**config.mk**
```make
export PLATFORM = ihp-sg13g2
export DESIGN_NAME = multicycle_ctrl
export DESIGN_NICKNAME = d
export VERILOG_FILES = /design/src/rtl/multicycle_ctrl.sv
export SDC_FILE = /design/constraint.sdc
export NUM_CORES = 1
export LEC_CHECK = 0
export ABC_AREA = 1
export BUFFER_PORTS_ARGS = -buffer_cell sg13g2_buf_2
export CORE_UTILIZATION = 38
export CTS_CLUSTER_DIAMETER = 30
export CTS_CLUSTER_SIZE = 7
export DETAILED_ROUTE_END_ITERATION = 10
export PLACE_DENSITY = 0.76
export SYNTH_ARGS = -nofsm -noshare
export SYNTH_HDL_FRONTEND = slang
export SYNTH_SLANG_ARGS = --single-unit
export TNS_END_PERCENT = 1
```
**constraint.sdc**
```tcl
create_clock -name clk -period 2.6 [get_ports clk]
set_input_delay 0.52 -clock clk [delete_from_list [all_inputs] [get_ports clk]]
set_output_delay 0.52 -clock clk [all_outputs]
set_load 0.01 [all_outputs]
```
**src/rtl/multicycle_ctrl.sv**
```systemverilog
// multicycle_ctrl
// Multi-cycle control unit for a small RV32I subset (R, I-ALU, LOAD, STORE,
// BRANCH). An instruction is latched into IR in FETCH and then stepped
// through DECODE / EXEC / MEM / WB. All datapath controls are decoded from
// the current state and IR only. Any opcode outside the supported set parks
// the controller in HALT, which only reset can leave.
//
// Ports
//   clk           : clock, rising edge
//   reset         : asynchronous, active-high; returns to FETCH, clears IR/counters
//   run           : sampled only in FETCH; high latches ROM_inst and starts an instruction
//   ROM_inst      : instruction word from the instruction ROM
//   status        : ALU flags {N,Z,C,V}; Z (bit 2) resolves BEQ/BNE
//   pc_en         : PC load enable, one cycle in the final state of each instruction
//   PCSrc         : 1 = PC+imm (taken branch), 0 = PC+4
//   RegWrite      : register-file write enable (WB only)
//   ALUSrc        : 1 = imm_32, 0 = rs2 data
//   ALU_operation : 0000 AND, 0001 OR, 0010 ADD, 0110 SUB, 0111 SLT
//   write         : data-RAM write enable (STORE in MEM)
//   MemtoReg      : 0 = RAM read data, 1 = ALU result
//   immselect     : 00 I-type, 01 S-type, 10 B-type
//   halted        : high while in HALT
//   retired       : count of completed instructions, wraps
module multicycle_ctrl #(
  parameter int CNT_W = 16
) (
  input  logic             clk,
  input  logic             reset,
  input  logic             run,
  input  logic [31:0]      ROM_inst,
  input  logic [3:0]       status,
  output logic             pc_en,
  output logic             PCSrc,
  output logic             RegWrite,
  output logic             ALUSrc,
  output logic [3:0]       ALU_operation,
  output logic             write,
  output logic             MemtoReg,
  output logic [1:0]       immselect,
  output logic             halted,
  output logic [CNT_W-1:0] retired
);

  typedef enum logic [2:0] {
    S_FETCH  = 3'd0,
    S_DECODE = 3'd1,
    S_EXEC   = 3'd2,
    S_MEM    = 3'd3,
    S_WB     = 3'd4,
    S_HALT   = 3'd5
  } state_t;

  localparam logic [6:0] OP_R      = 7'b0110011;
  localparam logic [6:0] OP_I      = 7'b0010011;
  localparam logic [6:0] OP_LOAD   = 7'b0000011;
  localparam logic [6:0] OP_STORE  = 7'b0100011;
  localparam logic [6:0] OP_BRANCH = 7'b1100011;

  localparam logic [3:0] ALU_AND = 4'b0000;
  localparam logic [3:0] ALU_OR  = 4'b0001;
  localparam logic [3:0] ALU_ADD = 4'b0010;
  localparam logic [3:0] ALU_SUB = 4'b0110;
  localparam logic [3:0] ALU_SLT = 4'b0111;

  state_t           r_state;
  logic [31:0]      r_ir;
  logic [CNT_W-1:0] r_retired;
  logic             r_halted;

  logic       w_is_r, w_is_i, w_is_load, w_is_store, w_is_branch, w_known;
  logic       w_taken;
  logic [3:0] w_alu_op;
  logic       w_pc_en, w_pcsrc, w_regwrite, w_alusrc, w_write, w_memtoreg;
  logic [3:0] w_alu_out;
  logic [1:0] w_imm;
  logic       w_unused_bits;

  // Fields of IR and status that this controller does not look at.
  assign w_unused_bits = ^{r_ir[31], r_ir[29:15], r_ir[11:7], status[3], status[1:0]};

  // Instruction class from the IR opcode field.
  always_comb begin
    w_is_r      = 1'b0;
    w_is_i      = 1'b0;
    w_is_load   = 1'b0;
    w_is_store  = 1'b0;
    w_is_branch = 1'b0;
    case (r_ir[6:0])
      OP_R:      w_is_r      = 1'b1;
      OP_I:      w_is_i      = 1'b1;
      OP_LOAD:   w_is_load   = 1'b1;
      OP_STORE:  w_is_store  = 1'b1;
      OP_BRANCH: w_is_branch = 1'b1;
      default:   w_is_r      = 1'b0;
    endcase
  end

  assign w_known = w_is_r | w_is_i | w_is_load | w_is_store | w_is_branch;

  // ALU function from funct3/funct7[5]; only R-type may select SUB.
  always_comb begin
    w_alu_op = ALU_ADD;
    if (w_is_r || w_is_i) begin
      case (r_ir[14:12])
        3'b000:  w_alu_op = (w_is_r && r_ir[30]) ? ALU_SUB : ALU_ADD;
        3'b111:  w_alu_op = ALU_AND;
        3'b110:  w_alu_op = ALU_OR;
        3'b010:  w_alu_op = ALU_SLT;
        default: w_alu_op = ALU_ADD;
      endcase
    end else if (w_is_branch) begin
      w_alu_op = ALU_SUB;
    end else begin
      w_alu_op = ALU_ADD;
    end
  end

  // Branch resolution: only BEQ and BNE can be taken.
  always_comb begin
    case (r_ir[14:12])
      3'b000:  w_taken = status[2];
      3'b001:  w_taken = ~status[2];
      default: w_taken = 1'b0;
    endcase
  end

  // Control outputs from state and IR; FETCH/HALT keep the idle values.
  always_comb begin
    w_pc_en    = 1'b0;
    w_pcsrc    = 1'b0;
    w_regwrite = 1'b0;
    w_write    = 1'b0;
    w_memtoreg = 1'b0;
    w_alusrc   = 1'b0;
    w_alu_out  = ALU_ADD;
    w_imm      = 2'b00;
    case (r_state)
      S_DECODE, S_EXEC, S_MEM, S_WB: begin
        w_alu_out = w_alu_op;
        w_alusrc  = w_is_i | w_is_load | w_is_store;
        w_imm     = w_is_store ? 2'b01 : (w_is_branch ? 2'b10 : 2'b00);
      end
      default: w_alu_out = ALU_ADD;
    endcase
    case (r_state)
      S_EXEC: begin
        w_pc_en = w_is_branch;
        w_pcsrc = w_is_branch & w_taken;
      end
      S_MEM: begin
        w_pc_en = w_is_store;
        w_write = w_is_store;
      end
      S_WB: begin
        w_pc_en    = 1'b1;
        w_regwrite = 1'b1;
        w_memtoreg = w_is_r | w_is_i;
      end
      default: w_pc_en = 1'b0;
    endcase
  end

  // Sequencer: state, IR, retired counter and halt flag.
  always_ff @(posedge clk or posedge reset) begin
    if (reset) begin
      r_state   <= S_FETCH;
      r_ir      <= 32'h0000_0000;
      r_retired <= {CNT_W{1'b0}};
      r_halted  <= 1'b0;
    end else begin
      if (w_pc_en) begin
        r_retired <= r_retired + {{(CNT_W-1){1'b0}}, 1'b1};
      end else begin
        r_retired <= r_retired;
      end
      case (r_state)
        S_FETCH: begin
          if (run) begin
            r_ir    <= ROM_inst;
            r_state <= S_DECODE;
          end else begin
            r_state <= S_FETCH;
          end
        end
        S_DECODE: begin
          if (w_known) begin
            r_state <= S_EXEC;
          end else begin
            r_state  <= S_HALT;
            r_halted <= 1'b1;
          end
        end
        S_EXEC: begin
          if (w_is_r || w_is_i) begin
            r_state <= S_WB;
          end else if (w_is_load || w_is_store) begin
            r_state <= S_MEM;
          end else begin
            r_state <= S_FETCH;
          end
        end
        S_MEM:   r_state <= w_is_load ? S_WB : S_FETCH;
        S_WB:    r_state <= S_FETCH;
        S_HALT:  r_state <= S_HALT;
        default: r_state <= S_FETCH;
      endcase
    end
  end

  assign pc_en         = w_pc_en;
  assign PCSrc         = w_pcsrc;
  assign RegWrite      = w_regwrite;
  assign ALUSrc        = w_alusrc;
  assign ALU_operation = w_alu_out;
  assign write         = w_write;
  assign MemtoReg      = w_memtoreg;
  assign immselect     = w_imm;
  assign halted        = r_halted;
  assign retired       = r_retired;

endmodule

```
**ihp-sg13g2_excerpts/config.mk**
```make
# Some lines of ihp-sg13g2/config.mk
# A value set with ?= is a default, which the design's own settings replace.
export DONT_USE_CELLS += \
sg13g2_lgcp_1 \
sg13g2_sighold \
sg13g2_slgcp_1 \
sg13g2_dfrbp_2
export MIN_ROUTING_LAYER    ?= Metal2
export MAX_ROUTING_LAYER    ?= Metal5
```
**ihp-sg13g2_excerpts/tech.lef**
```lef
# Some lines of ihp-sg13g2/lef/sg13g2_tech.lef
LAYER Metal1
  TYPE ROUTING ;
  DIRECTION HORIZONTAL ;
  PITCH 0.42 ;
  WIDTH 0.16 ;
END Metal1
LAYER Metal2
  TYPE ROUTING ;
  DIRECTION VERTICAL ;
  PITCH 0.48 ;
  WIDTH 0.20 ;
END Metal2
LAYER Metal3
  TYPE ROUTING ;
  DIRECTION HORIZONTAL ;
  PITCH 0.42 ;
  WIDTH 0.20 ;
END Metal3
LAYER Metal4
  TYPE ROUTING ;
  DIRECTION VERTICAL ;
  PITCH 0.48 ;
  WIDTH 0.20 ;
END Metal4
LAYER Metal5
  TYPE ROUTING ;
  DIRECTION HORIZONTAL ;
  PITCH 0.42 ;
  WIDTH 0.20 ;
END Metal5
# Some lines of ihp-sg13g2/lef/sg13g2_stdcell.lef
SITE CoreSite
  CLASS CORE ;
  SIZE 0.48 BY 3.78 ;
END CoreSite
```
**ihp-sg13g2_excerpts/setRC.tcl**
```tcl
# Some lines of ihp-sg13g2/setRC.tcl
# Resistance in kohm and capacitance in pF, per um of wire. Final timing uses extracted values instead.
set_layer_rc -layer Metal2 -resistance 2.53519E-03 -capacitance 1.69121E-04
set_layer_rc -layer Metal3 -resistance 1.54329E-03 -capacitance 1.82832E-04
set_layer_rc -layer Metal4 -resistance 6.31424E-04 -capacitance 1.66454E-04
set_layer_rc -layer Metal5 -resistance 6.84051E-04 -capacitance 8.57431E-05
set_wire_rc -signal -resistance 2.07259E-03 -capacitance 1.73072E-04
set_wire_rc -clock -resistance 2.48603E-03 -capacitance 1.44812E-04
```
**ihp-sg13g2_excerpts/cells.lib**
```liberty
/* An excerpt, not the whole library; the values are those that the flow read. Cells: for some kinds
   of gate, the type with the most total area after synthesis of run 1. It also covers part of the
   worst setup path after layout of run 1. Some of that path's arcs have their delay table, in full.
   Other cells, attributes and tables are omitted. */
/* ihp-sg13g2/lib/sg13g2_stdcell_typ_1p20V_25C.lib */
library (sg13g2_stdcell_typ_1p20V_25C) {
  delay_model : table_lookup;
  capacitive_load_unit (1,pf);
  leakage_power_unit : "1pW";
  time_unit : "1ns";
  voltage_unit : "1V";
  nom_temperature : 25;
  nom_voltage : 1.2;
  operating_conditions (sg13g2_stdcell_typ_1p20V_25C) {
    process : 1;
    temperature : 25;
    voltage : 1.2;
  }
  lu_table_template (TIMING_DELAY_7x7ds1) {
    variable_1 : input_net_transition;
    variable_2 : total_output_net_capacitance;
  }
  cell (sg13g2_a21oi_1) {
    area : 9.072;
    cell_leakage_power : 114.477;
    pin (Y) {
      direction : "output";
      function : "!((A1*A2)+B1)";
    }
    pin (A1) {
      direction : "input";
      capacitance : 0.00301392;
    }
    pin (A2) {
      direction : "input";
      capacitance : 0.00304949;
    }
    pin (B1) {
      direction : "input";
      capacitance : 0.00287829;
    }
  }
  cell (sg13g2_dfrbpq_1) {
    area : 48.9888;
    cell_leakage_power : 510.516;
    pin (Q) {
      direction : "output";
      function : "IQ";
    }
    pin (CLK) {
      direction : "input";
      capacitance : 0.00276968;
    }
    pin (D) {
      direction : "input";
      capacitance : 0.00141962;
    }
    pin (RESET_B) {
      direction : "input";
      capacitance : 0.00508666;
    }
    ff (IQ,IQN) {
      clear : "RESET_B'";
      clocked_on : "CLK";
      next_state : "D";
    }
  }
  cell (sg13g2_inv_1) {
    area : 5.4432;
    pin (Y) {
      direction : "output";
      function : "!(A)";
      timing () {
        related_pin : "A";
        timing_sense : negative_unate;
        timing_type : combinational;
        cell_fall (TIMING_DELAY_7x7ds1) {
          index_1 ("0.0186, 0.0966, 0.174, 0.3294, 0.6408, 1.263, 2.5074");
          index_2 ("0.001, 0.0234, 0.039, 0.0648, 0.108, 0.18, 0.3");
          values ( \
            "0.0198838, 0.0721482, 0.106608, 0.163526, 0.258838, 0.417664, 0.68239", \
            "0.0396842, 0.11785, 0.155482, 0.21366, 0.309006, 0.467732, 0.732414", \
            "0.0504068, 0.151895, 0.196172, 0.259858, 0.357974, 0.517016, 0.781368", \
            "0.0639681, 0.20284, 0.259958, 0.33725, 0.447722, 0.613551, 0.87889", \
            "0.0825663, 0.278092, 0.355484, 0.457674, 0.59548, 0.788178, 1.07181", \
            "0.10692, 0.382434, 0.493138, 0.633677, 0.820791, 1.06594, 1.40599", \
            "0.138582, 0.518518, 0.678865, 0.883179, 1.1421, 1.4823, 1.92415" \
          );
        }
      }
    }
    pin (A) {
      direction : "input";
      capacitance : 0.00286745;
    }
  }
  cell (sg13g2_nand3_1) {
    area : 9.072;
    cell_leakage_power : 87.1848;
    pin (Y) {
      direction : "output";
      function : "!(A*B*C)";
    }
    pin (A) {
      direction : "input";
      capacitance : 0.00287977;
    }
    pin (B) {
      direction : "input";
      capacitance : 0.00300949;
    }
    pin (C) {
      direction : "input";
      capacitance : 0.00297917;
    }
  }
  cell (sg13g2_nand4_1) {
    area : 10.8864;
    pin (Y) {
      direction : "output";
      function : "!(A*B*C*D)";
      timing () {
        related_pin : "A";
        timing_sense : negative_unate;
        timing_type : combinational;
        cell_fall (TIMING_DELAY_7x7ds1) {
          index_1 ("0.0186, 0.0966, 0.174, 0.3294, 0.6408, 1.263, 2.5074");
          index_2 ("0.001, 0.0234, 0.039, 0.0648, 0.108, 0.18, 0.3");
          values ( \
            "0.0571422, 0.23621, 0.358715, 0.560983, 0.899797, 1.46363, 2.40448", \
            "0.0832838, 0.269501, 0.392465, 0.595222, 0.934148, 1.49842, 2.43911", \
            "0.101703, 0.302745, 0.426483, 0.629321, 0.968394, 1.53301, 2.47339", \
            "0.128065, 0.362824, 0.492718, 0.69756, 1.03638, 1.60097, 2.54196", \
            "0.166688, 0.458366, 0.607765, 0.829731, 1.17673, 1.74079, 2.68016", \
            "0.222943, 0.598115, 0.783269, 1.04512, 1.43144, 2.02012, 2.9652", \
            "0.306275, 0.798252, 1.03454, 1.36326, 1.83016, 2.50546, 3.51282" \
          );
        }
      }
    }
    pin (A) {
      direction : "input";
      capacitance : 0.00287103;
    }
    pin (B) {
      direction : "input";
      capacitance : 0.00301034;
    }
    pin (C) {
      direction : "input";
      capacitance : 0.00302907;
    }
    pin (D) {
      direction : "input";
      capacitance : 0.00299934;
    }
  }
  cell (sg13g2_nor2_1) {
    area : 7.2576;
    cell_leakage_power : 82.9235;
    pin (Y) {
      direction : "output";
      function : "!(A+B)";
      timing () {
        related_pin : "B";
        timing_sense : negative_unate;
        timing_type : combinational;
        cell_rise (TIMING_DELAY_7x7ds1) {
          index_1 ("0.0186, 0.0966, 0.174, 0.3294, 0.6408, 1.263, 2.5074");
          index_2 ("0.001, 0.0234, 0.039, 0.0648, 0.108, 0.18, 0.3");
          values ( \
            "0.0354437, 0.167884, 0.257977, 0.406183, 0.654438, 1.06774, 1.75696", \
            "0.0583183, 0.203188, 0.293381, 0.442158, 0.690831, 1.10461, 1.79402", \
            "0.0706742, 0.236449, 0.327929, 0.476635, 0.725244, 1.14, 1.82824", \
            "0.0875366, 0.294866, 0.395804, 0.54924, 0.798443, 1.21217, 1.90141", \
            "0.110238, 0.382659, 0.507416, 0.682432, 0.944948, 1.36212, 2.05097", \
            "0.139966, 0.503209, 0.664244, 0.885028, 1.19355, 1.64636, 2.34522", \
            "0.178398, 0.659607, 0.878351, 1.16965, 1.5666, 2.11326, 2.89652" \
          );
        }
      }
    }
    pin (A) {
      direction : "input";
      capacitance : 0.00304068;
    }
    pin (B) {
      direction : "input";
      capacitance : 0.00291906;
    }
  }
}
```
After elaboration in Yosys (flattened, before gate mapping)

Index checks and enable logic that the tools add are counted.

Register bits after elaboration: 51
Logic and storage cells: 62
Bits of input ports: 39

$add $sub $neg: 1
Multiplexer cells: 26
Reductions and logical operators: 8
Bitwise gates (word level): 9
Eq/ne operators: 14

Operators by type and width:

| operator                                                        | number |
|---|---|
| 16-bit by 1-bit adder with 16-bit output, second input constant | 1 |
| 3-bit two-way mux                                               | 5 |
| 3-bit one-hot mux with 5 select lines                           | 1 |
| 7-bit by 6-bit == test with 1-bit output, second input constant | 2 |
| 3-bit == test, second input constant                            | 4 |
| 3-bit one-hot mux with 4 select lines                           | 1 |
| 1-bit two-way mux                                               | 11 |
| 3-bit by 2-bit == test with 1-bit output, second input constant | 3 |
| 2-bit two-way mux                                               | 4 |
| 4-bit two-way mux                                               | 2 |
| 7-bit by 2-bit == test with 1-bit output, second input constant | 1 |
| 7-bit by 5-bit == test with 1-bit output, second input constant | 1 |
| 7-bit == test, second input constant                            | 1 |
| 3-bit by 1-bit == test with 1-bit output, second input constant | 2 |
| 3-bit logical NOT                                               | 2 |
| 1-bit bitwise OR                                                | 6 |
| 2-bit AND reduction                                             | 2 |
| 4-bit OR reduction                                              | 1 |
| 1-bit one-hot mux with 3 select lines                           | 1 |
| 1-bit logical OR                                                | 2 |
| 1-bit NOT                                                       | 2 |
| 1-bit one-hot mux with 2 select lines                           | 1 |
| 1-bit AND                                                       | 1 |
| 1-bit logical AND                                               | 1 |

Depth between registers and ports, before layout

Gate-level depths: netlist of run 1.

Word-level depth: 8
Gate-level depth with buffers: 11
Gate-level depth less buffers: 11

Worst setup path before layout of run 1

Ideal clock, no wire load.

Path type: register to output
From: reg r_state[0]
To: out ALU_operation[2]
Slack: 1,248 ps
Data required time: 2,080 ps
Buffers on the path: 0
Cell stages (with the launch flop): 10
Arrival: 832 ps
Path through: dfrbpq_1 -> nor2b_1 -> nand2_1 -> inv_1 -> nor3_1 -> nor2_1 -> inv_1 -> nor2_1 -> nand4_1 -> nand2b_1

Word-level cells in the longest chain between the ends: 3
Elaborated cells on any way between the ends: 6
Classes of those cells: eq/ne: 4; mux: 1; reduce/logical: 1

RTL lines:

| element                                                          | line | source |
|---|---|---|
| start, declared                                                  | 65   | `state_t r_state;` |
| start signal, assigned                                           | 202  | `S_MEM: r_state <= w_is_load ? S_WB : S_FETCH;` |
| 3-bit by 2-bit == test with 1-bit output (tied with other cells) | 137  | `case (r_state)` |
| 4-bit OR reduction *                                             | 137  |  |
| 4-bit two-way mux *                                              | 137  |  |
| end, declared                                                    | 36   | `output logic [3:0] ALU_operation,` |

Every way passes the cells marked *; elsewhere a longest branch is shown, timed or not.

Final worst setup path of run 1

Ends and elaborated chain as after synthesis.

The excerpt's cells in the synthesized netlist of run 1

Cells by type:

| cell             | number | total area (um2) |
|---|---|---|
| dfrbpq_1         | 31     | 1,518.7 |
| nor2_1           | 19     | 137.9 |
| nand3_1          | 14     | 127.0 |
| a21oi_1          | 13     | 117.9 |
| inv_1            | 20     | 108.9 |
| nand4_1          | 4      | 43.5 |
| other types (18) | 57     | 618.7 |
| total            | 158    | 2,672.6 |

Worst setup path after layout of run 1, arc by arc

Loads are pin plus wire capacitance. Wire resistance can move a delay away from a plain table lookup.

Path type: register to output
Clock arrival at the launching flip-flop: 0.2125 ns

Arcs:

| cell     | pins   | transitions | wire delay to the input (ns) | input slew (ns) | output load (pF) | arc delay (ns) |
|---|---|---|---|---|---|---|
| dfrbpq_1 | CLK->Q | rise->rise  | 0.0000                       | 0.0348          | 0.0257           | 0.2356 |
| nor2b_1  | B_N->Y | rise->rise  | 0.0002                       | 0.1102          | 0.0089           | 0.1556 |
| nand2_1  | A->Y   | rise->fall  | 0.0001                       | 0.0940          | 0.0089           | 0.0919 |
| inv_1    | A->Y   | fall->rise  | 0.0001                       | 0.0718          | 0.0075           | 0.0570 |
| nor3_1   | C->Y   | rise->fall  | 0.0000                       | 0.0467          | 0.0125           | 0.0618 |
| nor2_1   | B->Y   | fall->rise  | 0.0001                       | 0.0688          | 0.0042           | 0.0705 |
| inv_1    | A->Y   | rise->fall  | 0.0000                       | 0.0610          | 0.0107           | 0.0592 |
| nor2_1   | B->Y   | fall->rise  | 0.0001                       | 0.0458          | 0.0068           | 0.0786 |
| nand4_1  | A->Y   | rise->fall  | 0.0000                       | 0.0763          | 0.0036           | 0.0980 |
| nand2b_1 | B->Y   | fall->rise  | 0.0000                       | 0.0859          | 0.0081           | 0.0737 |
| buf_2    | A->X   | rise->rise  | 0.0001                       | 0.0570          | 0.0122           | 0.0916 |

Arrival: 1.2869 ns
Data required time: 2.0800 ns
Slack: 0.7931 ns

==> flow_metrics.env, run 1 <==
export IMPL_die_area_mm2=0.0141
export IMPL_tritoncts="built"
export IMPL_r2r_cells=11
export IMPL_regToRegStartpoint="r_ir[5]"
export IMPL_gp_congestion=0.511
export IMPL_critPathCaptureType="output pin"
export IMPL_core_mm2=0.00663
export IMPL_worst_slack_ns=0.793
export IMPL_ys_warn_count=1
export IMPL_hold_path_endpoint="halted"
export IMPL_root_buffer="buf_4"
export IMPL_cts_buffer_depth=2
export IMPL_syn_avg_cell_area_um2=16.9
export IMPL_cts_hold_buf=0
export IMPL_crit_type="flop to output pin"
export IMPL_cts_buffers=9
export IMPL_numClockSinks=31
export IMPL_hold_violations=0
export IMPL_first_pass_iters=4
export IMPL_grt_pass1_wl_um=7370
export IMPL_cts_resized=0
export IMPL_antenna_cells=0
export IMPL_post_route_drc_count=0
export IMPL_rrSetupSlack_ns=1.05
export IMPL_dp_final_hpwl_um=3820
export IMPL_nWellTaps=0
export IMPL_dieHeight_um=119
export IMPL_worstMarginPinSlew_ns=0.261
export IMPL_syn_inst=158
export IMPL_wirelength_um=4680
export IMPL_drive_gt1_share_pct=28.5
export IMPL_via_per_inst=5.30
export IMPL_drtAntennaViolNets=0
export IMPL_finalClockSkew_ns=0.00562
export IMPL_overflow=0
export IMPL_grt_max_degree=9
export IMPL_clock_latency_ns=0.22
export IMPL_period_minus_slack_ns=1.81
export IMPL_slew_headroom_pct=89.6
export IMPL_antenna_found_initial=0
export IMPL_r2r_end="retired[15]"
export IMPL_ys_types=24
export IMPL_critical_path_max_fanout=5
export IMPL_status="finished, final reports clean"
export IMPL_setup_tns_ns=0
export IMPL_cap_violations=0
export IMPL_die_w_um=119
export IMPL_powerDensity_mw_per_mm2=269
export IMPL_clkTransAtPathRegs_ns=0.03
export IMPL_track_usage_pct=4.92
export IMPL_max_freq_ghz=0.553
export IMPL_leakagePower_nw=225
export IMPL_ys_seq_elements=31
export IMPL_num_rows=21
export IMPL_grt_pass1_vias=1240
export IMPL_required_ns=2.08
export IMPL_port_buffers=42
export IMPL_htree_num_levels=3
export IMPL_syn2layout_area_growth_pct=20.4
export IMPL_worstHoldPathType="flop to flop"
export IMPL_ys_seq_area_share_pct=56.8
export IMPL_min_from="halted"
export IMPL_syn_area_mm2=0.00267
export IMPL_vias=1135
export IMPL_final_common_cell="buf_2"
export IMPL_grt_setup_unrepaired="false"
export IMPL_drv_slew=0
export IMPL_peakVddDrop_uv=1700
export IMPL_io_pins=68
export IMPL_routedWlPerCell_um=21.9
export IMPL_critPathArrivalTime_ns=1.29
export IMPL_pre_cts_ws_ns=1.05
export IMPL_nets=254
export IMPL_setup_viol=0
export IMPL_holdPathStages=1
export IMPL_critPathLaunchType="flop"
export IMPL_final_cell_mix="42 x buf_2, 31 x dfrbpq_1, 21 x inv_1"
export IMPL_cts_setup_buffers=0
export IMPL_syn_nets=197
export IMPL_fanout_violations=0
export IMPL_post_route_period_util_pct=69.5
export IMPL_initial_core_util_pct=40.3
export IMPL_drtIter0Drc=77
[through the flow]
| step | power [mW] | area, um^2 | util, % | cells | hold slack [ns] |
|---|---|---|---|---|---|
| 2_1_floorplan | 0.631 | 2670 | - | 158 | 0.275 |
| 3_3_place_gp | 0.640 | 3080 | 46.5 | 204 | 0.274 |
| 3_5_place_dp | 0.641 | 3080 | 46.5 | 204 | 0.277 |
| 4_1_cts | 0.878 | 3220 | 48.5 | 214 | 0.288 |
| 5_1_grt | 0.898 | 3220 | 48.5 | 214 | 0.304 |
| 6_report | 0.867 | 3220 | 48.5 | 214 | 0.286 |
[layout make-up]
cell class / instances / area (um^2)
Clock buffer: 9 / 131
Clock inverter: 1 / 5.44
Tie cell: 1 / 7.26
Multi-Input combinational cell: 101 / 998
Inverter: 22 / 127
Sequential cell: 31 / 1520
Fill cell: 408 / 3410
Timing Repair Buffer: 49 / 432
[critical path: stages (launching register included)]
cell and delay (ns):
dfrbpq_1 0.24, nor2b_1 0.16, nand2_1 0.09, inv_1 0.06, nor3_1 0.06, nor2_1 0.07, inv_1 0.06, nor2_1 0.08
nand4_1 0.10, nand2b_1 0.07, buf_2 0.09
[Yosys cell counts]
library cell / n / area [um^2]
nor2b_2: 1 / 12.7
o21ai_1: 3 / 27.2
xor2_1: 3 / 43.5
nor3_2: 2 / 32.7
nor3_1: 5 / 45.4
nand2_2: 1 / 10.9
mux2_1: 3 / 54.4
nor2_2: 4 / 43.5
nor2_1: 19 / 138
nor4_1: 2 / 21.8
nand3_1: 14 / 127
nand2b_1: 2 / 18.1
nand4_1: 4 / 43.5
buf_1: 3 / 21.8
inv_1: 20 / 109
a21o_1: 2 / 25.4
tielo: 1 / 7.26
a21oi_1: 13 / 118
nor2b_1: 6 / 54.4
inv_4: 1 / 10.9
xnor2_1: 8 / 116
nand2_1: 9 / 65.3
inv_2: 1 / 7.26
dfrbpq_1: 31 / 1520
[sequential cells by signal, summed over array words and instances, names as in the netlist]
name / count
retired: 16
halted: 1
r_state: 3
r_ir: 11
[cell families after synthesis]
kind of cell    synth area share, %
simple gates                   22.9
compound gates                 6.38
mux                            2.04
other cells                   0.272
xor+xnor                       5.97
flops                          56.8
buf+inv                        5.57
[worst max-delay path by stage]
stage	slack [ns]	to	startpoint	depth (start not counted)
floorplan	1.25	ALU_operation[2]	r_state[0]	9
global placement	1.07	ALU_operation[2]	r_state[0]	10
detailed placement	1.05	ALU_operation[2]	r_state[0]	10
CTS	0.79	ALU_operation[2]	r_state[0]	10
global route	0.58	ALU_operation[2]	r_state[0]	10
finish	0.79	ALU_operation[2]	r_state[0]	10
[report_power, final]
| part | internal, mW | switching, mW | total (mW) |
|---|---|---|---|
| sequential | 0.619 | 0 | 0.619 |
| combinational | 0.00644 | 0.00805 | 0.0145 |
| clock | 0.127 | 0.106 | 0.233 |
[routing by layer]
layer | vias to the layer above | routed length (um) | global-route usage [%]
Metal1 | 647 | - | -
Metal2 | 483 | 2450 | 12.0
Metal3 | 5 | 2210 | 8.16
Metal4 | 0 | 13 | 0
Metal5 | - | 0 | 0
Note: power is estimated with default switching activity, not from simulation.
==> run 2: changes to the inputs <==
PLACE_DENSITY = 0.79   (was 0.76)
clock period = 1.6 ns   (was 2.6 ns; I/O delays follow)
==> flow_metrics.env, run 2 (same netlist as run 1, synthesis figures left out) <==
export IMPL_hold_path_endpoint="r_ir[12]"
export IMPL_peakVddDrop_uv=3980
export IMPL_r2r_end="retired[14]"
export IMPL_track_usage_pct=4.94
export IMPL_die_w_um=119
export IMPL_powerDensity_mw_per_mm2=423
export IMPL_grt_pass1_wl_um=7440
export IMPL_dieHeight_um=119
export IMPL_holdPathStages=3
export IMPL_dp_cells=206
export IMPL_routed_top_layer="Metal4"
export IMPL_core_mm2=0.00663
export IMPL_drtIter0Drc=65
export IMPL_setup_viol=0
export IMPL_fanout_violations=0
export IMPL_finalInstanceArea_mm2=0.00333
export IMPL_worstHoldPathType="input pin to flop"
export IMPL_drv_slew=0
export IMPL_utilization_pct=50.3
export IMPL_num_rows=21
export IMPL_final_common_cell="buf_2"
export IMPL_critical_path_max_fanout=3
export IMPL_status="finished, final reports clean"
export IMPL_worst_slack_ns=0.0835
export IMPL_finalClockSkew_ns=0.00369
export IMPL_htree_num_levels=3
export IMPL_grt_max_degree=9
export IMPL_leakagePower_nw=223
export IMPL_critPathCaptureType="output pin"
export IMPL_syn2layout_area_growth_pct=24.8
export IMPL_clock_latency_ns=0.21
export IMPL_cap_violations=0
export IMPL_root_buffer="buf_4"
export IMPL_overflow=0
export IMPL_worstMarginPinSlew_ns=0.305
export IMPL_period_minus_slack_ns=1.52
export IMPL_r2r_cells=9
export IMPL_first_pass_iters=4
export IMPL_setup_tns_ns=0
export IMPL_fillers=387
export IMPL_antenna_cells=0
export IMPL_wl_metal4_um=45
export IMPL_pre_cts_ws_ns=0.189
export IMPL_port_buffers=42
export IMPL_max_freq_ghz=0.659
export IMPL_die_area_mm2=0.0141
export IMPL_cts_buffers=9
export IMPL_routedWlPerCell_um=22.1
export IMPL_rrSetupSlack_ns=0.29
export IMPL_final_cell_mix="46 x buf_2, 28 x dfrbpq_1, 20 x inv_1"
export IMPL_placed_cell_area_mm2=0.00310
export IMPL_grt_pass1_vias=1241
export IMPL_drt_metal2_wl_um=2720
export IMPL_nets=263
export IMPL_cts_hold_buf=0
export IMPL_crit_type="flop to output pin"
export IMPL_drive_gt1_share_pct=35.0
export IMPL_antenna_found_initial=0
export IMPL_via_per_inst=5.29
export IMPL_final_cells=223
export IMPL_dr_wl_metal3_um=2160
export IMPL_regToRegStartpoint="r_ir[5]"
export IMPL_gp_congestion=0.490
export IMPL_largest_reg_flops=16
export IMPL_numClockSinks=31
export IMPL_post_route_drc_count=0
export IMPL_min_from="ROM_inst[12]"
export IMPL_critPathLaunchType="flop"
export IMPL_initial_core_util_pct=40.3
export IMPL_vias=1180
export IMPL_hold_violations=0
export IMPL_dp_final_hpwl_um=3940
export IMPL_post_route_period_util_pct=94.8
export IMPL_critPathArrivalTime_ns=1.20
export IMPL_required_ns=1.28
export IMPL_io_pins=68
export IMPL_tritoncts="built"
export IMPL_nWellTaps=0
export IMPL_slew_headroom_pct=87.8
export IMPL_wirelength_um=4930
export IMPL_drtAntennaViolNets=0
export IMPL_clkTransAtPathRegs_ns=0.04
export IMPL_cts_buffer_depth=2
run 2: cell types whose count changed in the layout (fill, tap and decap cells not counted), sizes merged:
cell / delta
buf: +9
run 2: worst max path at each step:
stage | end | start | cells past startpoint
2_1_floorplan | retired[15] | r_ir[5] | 10
3_3_place_gp | ALU_operation[2] | r_state[0] | 10
3_5_place_dp | ALU_operation[2] | r_state[0] | 10
4_1_cts | ALU_operation[2] | r_state[0] | 10
5_1_grt | ALU_operation[2] | r_state[0] | 10
6_report | ALU_operation[2] | r_state[0] | 10
run 2: repair_timing:
item                                    in CTS  in global routing
hold endpoints to repair                     0                  0
pin swaps                                    0                  6
endpoints found under the setup margin       1                  4
setup buffers                                0                  7
resized for setup                            2                 12
run 2: area by class of cell:
cell class                      count  area (um^2)  share of cell area (%)
Clock inverter                      1         5.44                   0.163
Inverter                           22          129                    3.86
Sequential cell                    31         1520                    45.7
Clock buffer                        9          131                    3.92
Multi-Input combinational cell    101         1030                    31.0
Timing Repair Buffer               58          504                    15.1
Tie cell                            1         7.26                   0.218
run 2: critical path: stages (launching register included):
cell,delay [ns]
dfrbpq_2,0.20
nor2b_2,0.12
nand2_2,0.07
inv_1,0.08
nor3_2,0.06
nor2_2,0.07
inv_2,0.05
nor2_2,0.06
nand4_1,0.12
nand2b_1,0.07
buf_2,0.09
run 2: layer usage:
metal   global-route usage (%)  vias to the layer above
Metal5                       0                        -
Metal4                       0                        0
Metal3                    8.01                        9
Metal2                    12.2                      501
Metal1                       -                      670
run 2: through the flow:
step	hold slack, ns	power, mW
floorplan	0.275	1.03
global placement	0.276	1.04
detailed placement	0.281	1.04
CTS	0.271	1.42
global route	0.260	1.46
finish	0.281	1.41
run 2: power breakdown:
| part | internal (mW) | switching (mW) | total, mW |
|---|---|---|---|
| combinational | 0.0113 | 0.0142 | 0.0256 |
| sequential | 1.01 | 0 | 1.01 |
| clock | 0.207 | 0.171 | 0.378 |
| total | 1.23 | 0.185 | 1.41 |
==> run 3: changes to the inputs <==
ABC_AREA = default   (was 1)
PLACE_DENSITY = 0.78   (was 0.79)
==> flow_metrics.env, run 3 <==
export IMPL_ys_types=28
export IMPL_grt_max_degree=9
export IMPL_critPathArrivalTime_ns=1.15
export IMPL_num_rows=22
export IMPL_rrSetupSlack_ns=0.25
export IMPL_numClockSinks=31
export IMPL_peakVddDrop_uv=2840
export IMPL_antenna_found_initial=0
export IMPL_cts_buffer_depth=2
export IMPL_ys_seq_elements=31
export IMPL_syn_avg_cell_area_um2=19.0
export IMPL_nets=244
export IMPL_holdPathStages=1
export IMPL_grt_pass1_wl_um=7560
export IMPL_critPathCaptureType="output pin"
export IMPL_clkTransAtPathRegs_ns=0.04
export IMPL_grt_setup_unrepaired="false"
export IMPL_cts_buffers=9
export IMPL_initial_core_util_pct=39.3
export IMPL_final_cell_mix="44 x buf_2, 31 x dfrbpq_1, 12 x xnor2_1"
export IMPL_post_route_drc_count=0
export IMPL_worstHoldPathType="flop to flop"
export IMPL_worstMarginPinSlew_ns=0.293
export IMPL_syn_nets=186
export IMPL_r2r_cells=6
export IMPL_required_ns=1.28
export IMPL_core_mm2=0.00711
export IMPL_synth_commonest_cells="31 x dfrbpq_1, 12 x xnor2_1, 11 x mux2_1, 10 x nand3_1, 10 x nor3_1"
export IMPL_finalInstanceArea_mm2=0.00333
export IMPL_synth_compound_area_share_pct=2.47
export IMPL_critical_path_max_fanout=6
export IMPL_drtIter0Drc=28
export IMPL_max_freq_ghz=0.680
export IMPL_finalClockSkew_ns=0.00273
export IMPL_post_route_period_util_pct=92.0
export IMPL_synth_ff_type="dfrbpq_1"
export IMPL_drive_gt1_share_pct=28.4
export IMPL_final_common_cell="buf_2"
export IMPL_clock_latency_ns=0.22
export IMPL_status="finished, final reports clean"
export IMPL_die_area_mm2=0.0146
export IMPL_syn_area_mm2=0.00279
export IMPL_gp_congestion=0.536
export IMPL_synth_top_area_cell="dfrbpq_1"
export IMPL_cts_setup_buffers=0
export IMPL_synth_comb_area_leader="simple AND/OR/NAND/NOR gates"
export IMPL_synthXorXnorAreaFrac_pct=9.87
export IMPL_fanout_violations=0
export IMPL_synthSimpleGateAreaFrac_pct=22.0
export IMPL_hold_violations=0
export IMPL_antenna_cells=0
export IMPL_seqCellArea_mm2=0.00152
export IMPL_powerDensity_mw_per_mm2=432
export IMPL_largest_reg_flops=16
export IMPL_dieHeight_um=121
export IMPL_syn_inst=147
export IMPL_ys_seq_area_share_pct=54.4
export IMPL_root_buffer="buf_4"
export IMPL_nWellTaps=0
export IMPL_routedWlPerCell_um=23.8
export IMPL_period_minus_slack_ns=1.47
export IMPL_port_buffers=42
export IMPL_syn2layout_area_growth_pct=19.1
export IMPL_placed_cell_area_mm2=0.00319
export IMPL_power_mw=1.44
export IMPL_crit_type="flop to output pin"
export IMPL_regToRegStartpoint="r_ir[2]"
export IMPL_drv_slew=0
export IMPL_synth_mux_area_share_pct=7.14
export IMPL_synth_area_top_cells="dfrbpq_1 54%, mux2_1 7.1%, xnor2_1 6.2%"
export IMPL_yosysTopAreaCellShare_pct=54.4
export IMPL_track_usage_pct=4.99
export IMPL_cap_violations=0
export IMPL_setup_tns_ns=0
export IMPL_leakagePower_nw=253
export IMPL_min_from="retired[15]"
export IMPL_overflow=0
export IMPL_multi_input_area_mm2=0.00116
export IMPL_tritoncts="built"
export IMPL_via_per_inst=5.56
export IMPL_htree_num_levels=3
export IMPL_utilization_pct=46.8
export IMPL_cts_hold_buf=0
export IMPL_first_pass_iters=4
export IMPL_grt_pass1_vias=1221
export IMPL_dp_final_hpwl_um=3860
export IMPL_cts_resized=0
export IMPL_io_pins=68
export IMPL_critPathLaunchType="flop"
export IMPL_fillers=418
export IMPL_ys_warn_count=1
export IMPL_r2r_end="retired[8]"
export IMPL_die_w_um=121
export IMPL_wirelength_um=4860
export IMPL_hold_path_endpoint="retired[15]"
export IMPL_vias=1135
export IMPL_slew_headroom_pct=88.3
export IMPL_yosysMostFrequentCell="dfrbpq_1"
export IMPL_setup_viol=0
export IMPL_drtAntennaViolNets=0
==> run 3: cell types whose count changed after synthesis, moves of 3 or more <==
cell      delta
a21oi_1      -9
and2_1       +3
inv_1       -11
mux2_1       +8
nand2b_1     +4
nand3_1      -4
nor2_1      -11
nor2_2       -4
nor2b_1      -5
nor3_1       +5
nor4_1       +3
xnor2_1      +4
xor2_1       +4
==> run 3: worst max-delay path by stage <==
stage | from | end | slack [ns] | cells after the start
final | r_state[1] | ALU_operation[0] | 0.13 | 6
after global routing | r_ir[3] | ALU_operation[2] | 0.008 | 5
after CTS | r_state[1] | ALU_operation[0] | 0.12 | 6
after detailed placement | r_ir[3] | retired[8] | 0.27 | 6
after global placement | r_ir[3] | retired[9] | 0.31 | 6
after floorplan | retired[4] | retired[14] | 0.46 | 5
==> run 3: cell type report <==
cell class / instances / share of cell area, %
multi-input combinational: 101 / 34.8
inverter: 9 / 1.47
tie: 1 / 0.218
clock inverter: 1 / 0.164
sequential: 31 / 45.6
clock buffer: 9 / 3.93
timing repair buffer: 52 / 13.7
==> run 3: kinds of logic (layout without fill, tap and decap cells) <==
family,count (synthesis),after routing
and+or+nand+nor,64,64
DFF,31,31
xor gates and xnor gates,19,19
buffers and inverters,14,71
muxes,11,11
AOI/OAI and AO/OA,7,7
other,1,1
==> run 3: layer usage <==
layer,vias to the layer above,track usage [%],wire length [um]
Metal5,-,0,0
Metal4,0,0,20
Metal3,4,8.99,2390
Metal2,494,11.2,2450
Metal1,637,-,-
==> run 3: metrics by stage <==
step / hold WS [ns] / worst slack [ns] / instances
3_3_place_gp: 0.266 / 0.305 / 194
6_report: 0.273 / 0.129 / 204
3_5_place_dp: 0.268 / 0.273 / 194
2_1_floorplan: 0.281 / 0.462 / 147
4_1_cts: 0.274 / 0.119 / 204
5_1_grt: 0.269 / 0.00834 / 204
==> run 3: critical path, cell delays in order (launching register included) <==
cell and delay [ns]:
dfrbpq_1 0.22, nor2_1 0.15, xnor2_1 0.14, and2_1 0.15, nand3_1 0.09, nor2_1 0.08
buf_2 0.11
==> run 3: power by group <==
| part | total, mW | internal [mW] | switching, mW |
|---|---|---|---|
| Combinational | 0.0243 | 0.0111 | 0.0132 |
| Sequential | 1.04 | 1.04 | 0 |
| Clock | 0.377 | 0.207 | 0.170 |
| Total | 1.44 | 1.25 | 0.183 |
